$ cat config.mk
export PLATFORM = ihp-sg13g2
export DESIGN_NAME = add_sub_comp_pipe
export DESIGN_NICKNAME = d
export VERILOG_FILES = /design/src/rtl/add_sub_comp_pipe.sv
export SDC_FILE = /design/constraint.sdc
export NUM_CORES = 1
export LEC_CHECK = 0
export BUFFER_PORTS_ARGS = -buffer_cell sg13g2_buf_4
export CELL_PAD_IN_SITES_DETAIL_PLACEMENT = 1
export CELL_PAD_IN_SITES_GLOBAL_PLACEMENT = 2
export CORE_MARGIN = 17
export CORE_UTILIZATION = 39
export CTS_CLUSTER_DIAMETER = 40
export DETAILED_ROUTE_END_ITERATION = 8
export PLACE_DENSITY = 0.9
export SLEW_MARGIN = 10
export SYNTH_ARGS = -nofsm -noshare
export SYNTH_HDL_FRONTEND = slang
export SYNTH_SLANG_ARGS = --single-unit
$ cat constraint.sdc
create_clock -name i_clk -period 1.45 [get_ports i_clk]
set_input_delay 0.29 -clock i_clk [delete_from_list [all_inputs] [get_ports i_clk]]
set_output_delay 0.29 -clock i_clk [all_outputs]
set_load 0.01 [all_outputs]
$ cat src/rtl/add_sub_comp_pipe.sv
// Two-stage pipelined magnitude comparator (unsigned or two's-complement) with max/min sort.
// Latency 2 cycles; valid/ready with a 2-entry skid, o_ready depends only on registered state and i_ready.
module add_sub_comp_pipe #(
   parameter int SIZE_DATA  = 24,
   parameter int SIZE_GROUP = 4
) (
   input  logic                 i_clk,
   input  logic                 i_rst_n,
   input  logic                 i_valid,
   output logic                 o_ready,
   input  logic [SIZE_DATA-1:0] i_data_a,
   input  logic [SIZE_DATA-1:0] i_data_b,
   input  logic                 i_signed,
   output logic                 o_valid,
   input  logic                 i_ready,
   output logic                 o_less,
   output logic                 o_equal,
   output logic                 o_greater,
   output logic [SIZE_DATA-1:0] o_data_max,
   output logic [SIZE_DATA-1:0] o_data_min
);
   localparam int NUM_GROUP = SIZE_DATA / SIZE_GROUP;

   logic                 s1_valid;
   logic [NUM_GROUP-1:0] s1_lt;
   logic [NUM_GROUP-1:0] s1_eq;
   logic                 s1_sign_a;
   logic                 s1_sign_b;
   logic                 s1_signed;
   logic [SIZE_DATA-1:0] s1_a;
   logic [SIZE_DATA-1:0] s1_b;

   logic [NUM_GROUP-1:0] grp_lt;
   logic [NUM_GROUP-1:0] grp_eq;
   logic                 less_u;
   logic                 eq_above;
   logic                 nxt_less;
   logic                 nxt_equal;
   logic                 s2_adv;
   logic                 s1_adv;

   assign s2_adv  = ~o_valid | i_ready;
   assign s1_adv  = ~s1_valid | s2_adv;
   assign o_ready = s1_adv;

   always_comb begin
      grp_lt = '0;
      grp_eq = '0;
      for (int g = 0; g < NUM_GROUP; g++) begin
         grp_lt[g] = i_data_a[g*SIZE_GROUP +: SIZE_GROUP] < i_data_b[g*SIZE_GROUP +: SIZE_GROUP];
         grp_eq[g] = i_data_a[g*SIZE_GROUP +: SIZE_GROUP] == i_data_b[g*SIZE_GROUP +: SIZE_GROUP];
      end
   end

   // A lower group only decides the result when every group above it matched.
   always_comb begin
      less_u   = 1'b0;
      eq_above = 1'b1;
      for (int g = NUM_GROUP - 1; g >= 0; g--) begin
         less_u   = less_u | (s1_lt[g] & eq_above);
         eq_above = eq_above & s1_eq[g];
      end
      if (s1_signed && (s1_sign_a != s1_sign_b)) begin
         nxt_less  = s1_sign_a;
         nxt_equal = 1'b0;
      end else begin
         nxt_less  = less_u;
         nxt_equal = eq_above;
      end
   end

   always_ff @(posedge i_clk) begin
      if (!i_rst_n) begin
         s1_valid   <= 1'b0;
         s1_lt      <= '0;
         s1_eq      <= '0;
         s1_sign_a  <= 1'b0;
         s1_sign_b  <= 1'b0;
         s1_signed  <= 1'b0;
         s1_a       <= '0;
         s1_b       <= '0;
         o_valid    <= 1'b0;
         o_less     <= 1'b0;
         o_equal    <= 1'b0;
         o_greater  <= 1'b0;
         o_data_max <= '0;
         o_data_min <= '0;
      end else begin
         if (s1_adv) begin
            s1_valid <= i_valid;
            if (i_valid) begin
               s1_lt     <= grp_lt;
               s1_eq     <= grp_eq;
               s1_sign_a <= i_data_a[SIZE_DATA-1];
               s1_sign_b <= i_data_b[SIZE_DATA-1];
               s1_signed <= i_signed;
               s1_a      <= i_data_a;
               s1_b      <= i_data_b;
            end
         end
         if (s2_adv) begin
            o_valid <= s1_valid;
            if (s1_valid) begin
               o_less     <= nxt_less;
               o_equal    <= nxt_equal;
               o_greater  <= ~nxt_less & ~nxt_equal;
               o_data_max <= nxt_less ? s1_b : s1_a;
               o_data_min <= nxt_less ? s1_a : s1_b;
            end
         end
      end
   end
endmodule

### After elaboration in Yosys (flattened, before gate mapping)

Index checks and enable logic that the tools add are counted.

| storage, ports and cells | value |
|---|---|
| flip-flop bits (word level) | 116 |
| output and inout bits | 53 |
| logic and storage cells | 56 |

| operators by class | value |
|---|---|
| order comparisons | 6 |
| eq/ne operators | 7 |
| mux-type cells | 4 |
| bitwise logic cells | 22 |
| reductions and logical operators | 3 |

Operators by type and width:

| cell | number |
|---|---|
| two-way mux 24 bit | 2 |
| equality test 4 bit | 6 |
| less-than comparator 4 bit | 6 |
| AND 1 bit | 11 |
| OR 1 bit | 7 |
| inverter 1 bit | 4 |
| AND reduction 2 bit | 2 |
| two-way mux 1 bit | 2 |
| logical AND 1 bit | 1 |
| inequality test 1 bit | 1 |

### Depth between registers and ports, before layout

Gate-level depths: netlist of run 1.

| depth | value |
|---|---|
| word-level depth | 9 |
| mapped depth | 8 |

### Worst setup path after synthesis of run 1

No wires, ideal clock.

| path | value |
|---|---|
| kind | input to register |
| start point | input i_ready |
| end point | register s1_a[20] |
| library setup time | 117 ps |
| data arrival time | 1028 ps |
| path slack | 305 ps |
| stages | 6 |
| cells stage by stage | nand3b_1 and2_1 buf_4 buf_2 mux2_1 and2_1 |

| between the ends | value |
|---|---|
| cells in the longest elaborated chain, start to end | 3 |

Ends and longest elaborated chain:

| what | RTL line | text |
|---|---|---|
| start, declared | 15 | `input logic i_ready,` |
| OR 1 bit | 42 | `assign s2_adv = ~o_valid \| i_ready;` |
| OR 1 bit | 43 | `assign s1_adv = ~s1_valid \| s2_adv;` |
| AND reduction 2 bit (no line) | n/a |  |
| end signal, assigned | 97 | `s1_a <= i_data_a;` |
| end, declared | 30 | `logic [SIZE_DATA-1:0] s1_a;` |

No other way between the ends.
A chain may end at the register's enable or synchronous reset.

### Worst setup path after layout of run 1

| path | value |
|---|---|
| start point | register s1_sign_a |
| end point | register o_data_min[12] |

| between the ends | value |
|---|---|
| cells in the longest elaborated chain, start to end | 4 |

Ends and longest elaborated chain:

| what | RTL line | text |
|---|---|---|
| start, declared | 27 | `logic s1_sign_a;` |
| start signal, assigned | 94 | `s1_sign_a <= i_data_a[SIZE_DATA-1];` |
| inequality test 1 bit | 63 | `if (s1_signed && (s1_sign_a != s1_sign_b)) begin` |
| logical AND 1 bit | 63 |  |
| two-way mux 1 bit (*) | 63 |  |
| two-way mux 24 bit (*) | 108 | `o_data_min <= nxt_less ? s1_a : s1_b;` |
| end signal, assigned | 108 |  |
| end, declared | 20 | `output logic [SIZE_DATA-1:0] o_data_min` |

Every way passes the cells marked *; elsewhere a longest branch is shown, timed or not.

==> metrics.cfg, run 1 <==
[drt]
drc = 0
route.detailed.wl_per_inst_um = 26.8
routed.top_layer = Metal4
vias_per_cell = 5.44
wl_metal4_um = 193
first_iter_violations = 188
wl_um = 24700
ant_nets = 0
dr.pass1.iters = 4
wl_metal3_um = 10000
wl_metal2_um = 14500
vias = 5019

[power_and_ir_drop]
irDropWorstVdd_uv = 7330
powerDensity_nw_per_um2 = 668
p_leak_nw = 839
design_power_total_mw = 10.0

[sta]
period_share = 0.916
tightestPinTransition_ns = 0.294
setup_violations = 0
setup_ws_ns = 0.122
max_clock_freq_ghz = 0.753
rsz0062_at_grt = true
period_needed_ns = 1.33
relSlewSlack = 0.883
whs_ns = 0.121
timing_hold_violations_final = 0
slew_viol_final = 0
clock-skew-final_ns = 0.00365
drv_fanout = 1

[synth]
yosysUniqueCellTypes = 29
synth_compound_area_frac = 0.201
synth-simple-area-share = 0.154
ys_seq_area_frac = 0.503
synth_seq_cells = 114
syn-cell-area_sq_um = 11100
syn_area_per_cell_sq_um = 18.2
muxShareOfSynthArea = 0.0637
synth_comb_area_leader = compound AO/OA/AOI/OAI gates
yosys_warnings = 1
syn_inst = 611
synthXorXnorAreaFrac = 0.0105

[cells_and_area]
fill_cells = 1855
insertedDiodeCount = 0
num-nets-final = 964
area_delta_synth_final_pct = 35.3
drive_gt1_frac = 0.285

[critical_path]
slowest_delay_ns = 0.25
path_cells = xor2_1 -> a221oi_1 -> a21o_2 -> buf_1 -> nand2_1 -> a21oi_1
critPathRequiredTime_ns = 1.69
crit_type = flip-flop to flip-flop
crit_family = compound AO/OA/AOI/OAI gates
setup.worst_path.end_class = flip-flop
crit_slowest_cell = a21o_2
crit_fanout = 8
start_kind = flip-flop
critPathBufInv = 1
critical_path_arrival_ns = 1.57

[floorplan]
core_sq_um = 28000
n_tap_cell = 0
die_height_um = 203
dieArea_sq_um = 41100
start_util = 0.397
io_pins = 106
fp.dieW_um = 203
num_rows = 44

[status]
status = finished, violations left
violations = fanout limit

[clock_tree]
clk_pin_slew_ns = 0.02
cts-buffers-inserted = 49
root_buffer = buf_8
insertion_delay_ns = 0.37
cts_max_path_buffers = 3
clock-sinks = 114
tritoncts = done
cts_htree_levels = 5

[place]
globalplace.congestion = 0.505
io_buffers = 105
dp_slack_ns = -0.0363
dp_hpwl_um = 19600

[job]
maxCapViolCount = 0

[hold_path]
worstHoldPathType = primary input to flip-flop

[global_routing]
track_usage = 0.0824
overflow = 0
grt_max_degree = 17
first_global_vias = 5550
grt_pass1_wl_um = 39100
antenna_found_initial = 0

-- placed cells by master, fill, tap and decap left out --
cell	n
dfrbpq_1	114
tiehi	114
buf_4	109
o21ai_1	73
a21oi_2	60
and2_1	53
a21oi_1	50
buf_1	48
nand2_1	44
mux2_1	39
buf_8	38
nor2b_1	36
inv_1	25
nand2_2	20
buf_2	19
buf_16	16
nor4_1	11
nand2b_1	9
xor2_1	8
nor2_1	7
a221oi_1	7
nor3_1	7
a22oi_1	7
a21o_1	4
nand3b_1	1
and4_1	1
a21o_2	1
and3_1	1
nand3_1	1
-- layer usage --
metal / GRT usage / vias up
Metal5: 0 / -
Metal4: 0 / 0
Metal3: 0.119 / 33
Metal2: 0.223 / 2262
Metal1: - / 2724
-- kinds of logic (layout without fill, tap and decap cells) --
group / count (synthesis) / count (layout)
AND/OR/NAND/NOR: 191 / 191
buffers and inverters: 56 / 255
XOR/XNOR: 8 / 8
flip-flops: 114 / 114
AO/OA/AOI/OAI: 202 / 202
multiplexers: 39 / 39
other: 1 / 114
-- worst min-delay path, stage by stage --
cell	delay [ns]
buf_4	0.08
o21ai_1	0.05
a21oi_1	0.03
-- stage by stage --
| step | utilization | cell area [sq um] | instances | setup TNS (ns) |
|---|---|---|---|---|
| floorplan | - | 11900 | 724 | 0 |
| global placement | 0.480 | 13400 | 859 | -0.0617 |
| detailed placement | 0.480 | 13400 | 859 | -0.0363 |
| CTS | 0.536 | 15000 | 922 | 0 |
| global route | 0.537 | 15000 | 923 | -0.0180 |
| finish | 0.537 | 15000 | 923 | 0 |
-- flip-flops by register name (all words and copies together), names as in the netlist, 6 cells and up --
register,flops
o_data_max,24
o_data_min,24
s1_a,23
s1_b,23
s1_eq,6
s1_lt,6
-- power by group --
group	switching, mW	internal [mW]
logic	0.465	0.423
clock network	1.28	3.29
registers	0.0927	4.49
-- repair_timing --
item                                    4_1_cts  5_1_grt
endpoints found under the setup margin        0        8
setup buffers                                 0        1
resized for setup                             0        1
hold buffers                                  0        0
-- cell usage after synthesis --
cell | count | share of area
a21o_1 | 4 | 0.0046
a21o_2 | 1 | 0.0013
a21oi_1 | 50 | 0.041
a21oi_2 | 60 | 0.078
a221oi_1 | 7 | 0.0091
a22oi_1 | 7 | 0.0068
and2_1 | 53 | 0.043
and3_1 | 1 | 0.0011
and4_1 | 1 | 0.0013
buf_1 | 25 | 0.016
buf_16 | 7 | 0.029
buf_2 | 5 | 0.0041
buf_4 | 4 | 0.0052
buf_8 | 4 | 0.0085
dfrbpq_1 | 114 | 0.50
inv_1 | 11 | 0.0054
mux2_1 | 39 | 0.064
nand2_1 | 44 | 0.029
nand2_2 | 20 | 0.020
nand2b_1 | 9 | 0.0073
nand3_1 | 1 | 0.00082
nand3b_1 | 1 | 0.0011
nor2_1 | 7 | 0.0046
nor2b_1 | 36 | 0.029
nor3_1 | 7 | 0.0057
nor4_1 | 11 | 0.011
o21ai_1 | 73 | 0.060
tiehi | 1 | 0.00065
xor2_1 | 8 | 0.010
-- path summary, 6_finish.rpt --
kind	start	endpoint	slack (ns)	depth (start not counted)
min reg2reg	o_data_max[23]	o_data_max[23]	0.31	2
min	i_rst_n	o_data_min[16]	0.12	3
max	s1_sign_a	o_data_min[12]	0.12	6
max reg2reg	s1_sign_a	o_data_min[12]	0.12	6
-- layout make-up --
cell class	count	area, sq um	share of cell area
clock inverter	14	76.2	0.00507
tie	114	827	0.0550
timing repair buffer	181	2220	0.148
clock buffer	49	1500	0.100
multi-input combinational	440	4760	0.317
sequential	114	5580	0.371
inverter	11	59.9	0.00398
(Power assumes the default switching activity.)
==> run 2, diff against run 1 <==
ABC_AREA = 1   (was unset)
CORE_UTILIZATION = 37   (was 39)
PLACE_DENSITY = 0.91   (was 0.9)
==> metrics.cfg, run 2 <==
[sta]
whs_ns = 0.0944  ; -0.0266 ns
max_clock_freq_ghz = 0.750  ; -0.45%
setup_ws_ns = 0.116  ; -0.00606 ns
drv_fanout = 1  ; unchanged
rsz0062_at_grt = true
setup_violations = 0  ; unchanged
slew_viol_final = 0  ; unchanged
period_needed_ns = 1.33  ; +0.00606 ns
period_share = 0.920  ; +0.00418
clock-skew-final_ns = 0.00622  ; +0.00257 ns
tightestPinTransition_ns = 0.228  ; -0.0660 ns
timing_hold_violations_final = 0  ; unchanged
relSlewSlack = 0.909  ; +0.0263

[synth]
synth_top_area_share = 0.495  ; -0.00721
yosysUniqueCellTypes = 25  ; -14%
yosys_warnings = 1  ; unchanged
yosys-top-cells-area = dfrbpq_1 50%, a21oi_1 9.7%, nor3_1 5.6%
synthTopCellsByCount = 120 x a21oi_1, 116 x inv_1, 114 x dfrbpq_1
yosysTopAreaCell = dfrbpq_1
synth_ff_type = dfrbpq_1
syn_area_per_cell_sq_um = 14.8  ; -19%
syn_inst = 764  ; +25%
synth.most_common_cell = a21oi_1
syn-cell-area_sq_um = 11300  ; +1.5%
synth_seq_cells = 114  ; unchanged
ys_seq_area_frac = 0.495  ; -0.00721

[floorplan]
io_pins = 106  ; unchanged
dieArea_sq_um = 43500  ; +5.8%
n_tap_cell = 0  ; unchanged
die_height_um = 209  ; +2.8%
num_rows = 45  ; +2.3%
fp.dieW_um = 209  ; +2.8%
start_util = 0.380  ; -0.0162
core_sq_um = 29600  ; +5.8%

[hold_path]
holdPathStages = 2  ; -1
worstHoldPathType = primary input to flip-flop

[drt]
vias_per_cell = 5.14  ; -5.5%
ant_nets = 0  ; unchanged
dr.pass1.iters = 4  ; unchanged
wl_um = 25900  ; +5.0%
vias = 5568  ; +11%
drc = 0  ; unchanged
route.detailed.wl_per_inst_um = 23.9  ; -11%
first_iter_violations = 218  ; +16%

[critical_path]
r2r_start = s1_eq[4]
setup.worst_path.end_class = flip-flop
critical_path_arrival_ns = 1.58  ; about the same
endpoint = o_data_min[16]
crit_type = flip-flop to flip-flop
crit_slowest_cell = dfrbpq_1
crit_fanout = 8  ; unchanged
start_kind = flip-flop
critPathRequiredTime_ns = 1.70  ; about the same
crit_start = s1_eq[4]
path_cells = nand2_2 -> nor3_2 -> nand3_1 -> nand2_2 -> nor2_2 -> nor2_2 -> buf_2 -> buf_4 -> nor2_1 -> nor3_1 -> nor2b_1
reg2reg_to = o_data_min[16]
reg2reg_slack_ns = 0.12  ; about the same
slowest_delay_ns = 0.20  ; -0.05 ns
reg2reg_depth = 11  ; +5

[place]
dp_slack_ns = 0.106  ; +0.142 ns
globalplace.congestion = 0.498  ; -1.3%
dp.cells = 1020  ; +19%
io_buffers = 105  ; unchanged
dp_hpwl_um = 20000  ; +2.1%

[clock_tree]
tritoncts = done
root_buffer = buf_8
cts_max_path_buffers = 3  ; unchanged
clk_pin_slew_ns = 0.02  ; about the same
clock-sinks = 114  ; unchanged
insertion_delay_ns = 0.37  ; about the same
cts_htree_levels = 5  ; unchanged
cts-buffers-inserted = 49  ; unchanged
ctsHoldBuffers = 0  ; unchanged

[cells_and_area]
finalNonFillerCells = 1084  ; +17%
layout_commonest_cell = inv_1
fin_util = 0.524  ; -0.0122
drive_gt1_frac = 0.232  ; -0.0534
num-nets-final = 1125  ; +17%
final_cell_mix = 130 x inv_1, 120 x a21oi_1, 114 x tiehi, 113 x dfrbpq_1, 109 x buf_4
fill_cells = 2083  ; +12%
insertedDiodeCount = 0  ; unchanged
top_regs = o_data_max x24, o_data_min x24
area_delta_synth_final_pct = 37.9

[global_routing]
antenna_found_initial = 0  ; unchanged
overflow = 0  ; unchanged
first_global_vias = 6298  ; +13%
track_usage = 0.0811  ; -0.00135
grt_pass1_wl_um = 40300  ; +3.1%
grt_max_degree = 17  ; unchanged

[status]
status = finished, violations left
violations = fanout limit

[job]
maxCapViolCount = 0  ; unchanged

[power_and_ir_drop]
powerDensity_nw_per_um2 = 655  ; -1.9%
p_leak_nw = 875  ; +4.2%
irDropWorstVdd_uv = 9880  ; +35%

==> run 2: changes by cell type after synthesis, sizes merged, moves of 10 or more <==
cell and delta:
nand2 -36, inv +108, nor2 +60, mux2 -39, nand3 +10, nor2b +27, nor3 +93, and2 -52
a21oi +11
==> run 2: what timing repair did <==
action                                 4_1_cts  5_1_grt
setup endpoints to repair                    0       28
gates resized for setup                      0       12
endpoints found under the hold margin        0        0
setup buffers                                0        1
==> run 2: area by class of cell <==
| cell class | instances | area, sq um | share of cell area |
|---|---|---|---|
| flip-flops and latches | 114 | 5590 | 0.359 |
| multi-input cells | 478 | 4560 | 0.293 |
| repair buffers | 196 | 2340 | 0.150 |
| clock buffers | 49 | 1500 | 0.0968 |
| tie cells | 114 | 827 | 0.0532 |
| inverters | 119 | 653 | 0.0420 |
| clock inverters | 14 | 76.2 | 0.00490 |
==> run 2: routing by layer <==
| layer | track usage | wire length [um] | vias to the layer above |
|---|---|---|---|
| Metal2 | 0.184 | 13000 | 2435 |
| Metal1 | - | - | 3095 |
| Metal3 | 0.144 | 12800 | 36 |
| Metal4 | 0 | 177 | 2 |
| Metal5 | 0 | 7 | - |
==> run 2: how the worst min path moves through the flow <==
stage / end / slack [ns] / startpoint
after CTS: s1_eq[0] / 0.09 / i_data_a[0]
after detailed placement: s1_eq[3] / 0.30 / s1_eq[3]
after global routing: s1_eq[0] / 0.08 / i_data_a[0]
after global placement: s1_eq[3] / 0.30 / s1_eq[3]
after floorplan: s1_signed / 0.28 / s1_signed
final: s1_eq[0] / 0.09 / i_data_a[0]
==> run 2: through the flow <==
stage               setup TNS, ns  power, mW  instance area, sq um
finish                          0       10.2                 15500
global route              -0.0512       10.5                 15500
CTS                             0       10.2                 15500
detailed placement              0       5.59                 13900
global placement                0       5.57                 13900
floorplan                       0       5.18                 12100
==> run 2: kinds of logic after synthesis <==
family                    share of synthesized area
xor gates and xnor gates                    0.00386
other                                      0.000644
buffers and inverters                         0.103
and+or+nand+nor                               0.245
DFF                                           0.495
AOI/OAI and AO/OA                             0.152
==> run 2: critical path: cells and delay by family (launching register included) <==
kind,cells,cell delay (ns)
and+or+nand+nor,9,0.73
DFF,1,0.20
buffers and inverters,2,0.28
==> run 2: report_power, final <==
part	internal, mW	total [mW]	switching [mW]
logic	0.437	0.998	0.561
registers	4.52	4.58	0.0651
clock network	3.29	4.60	1.31
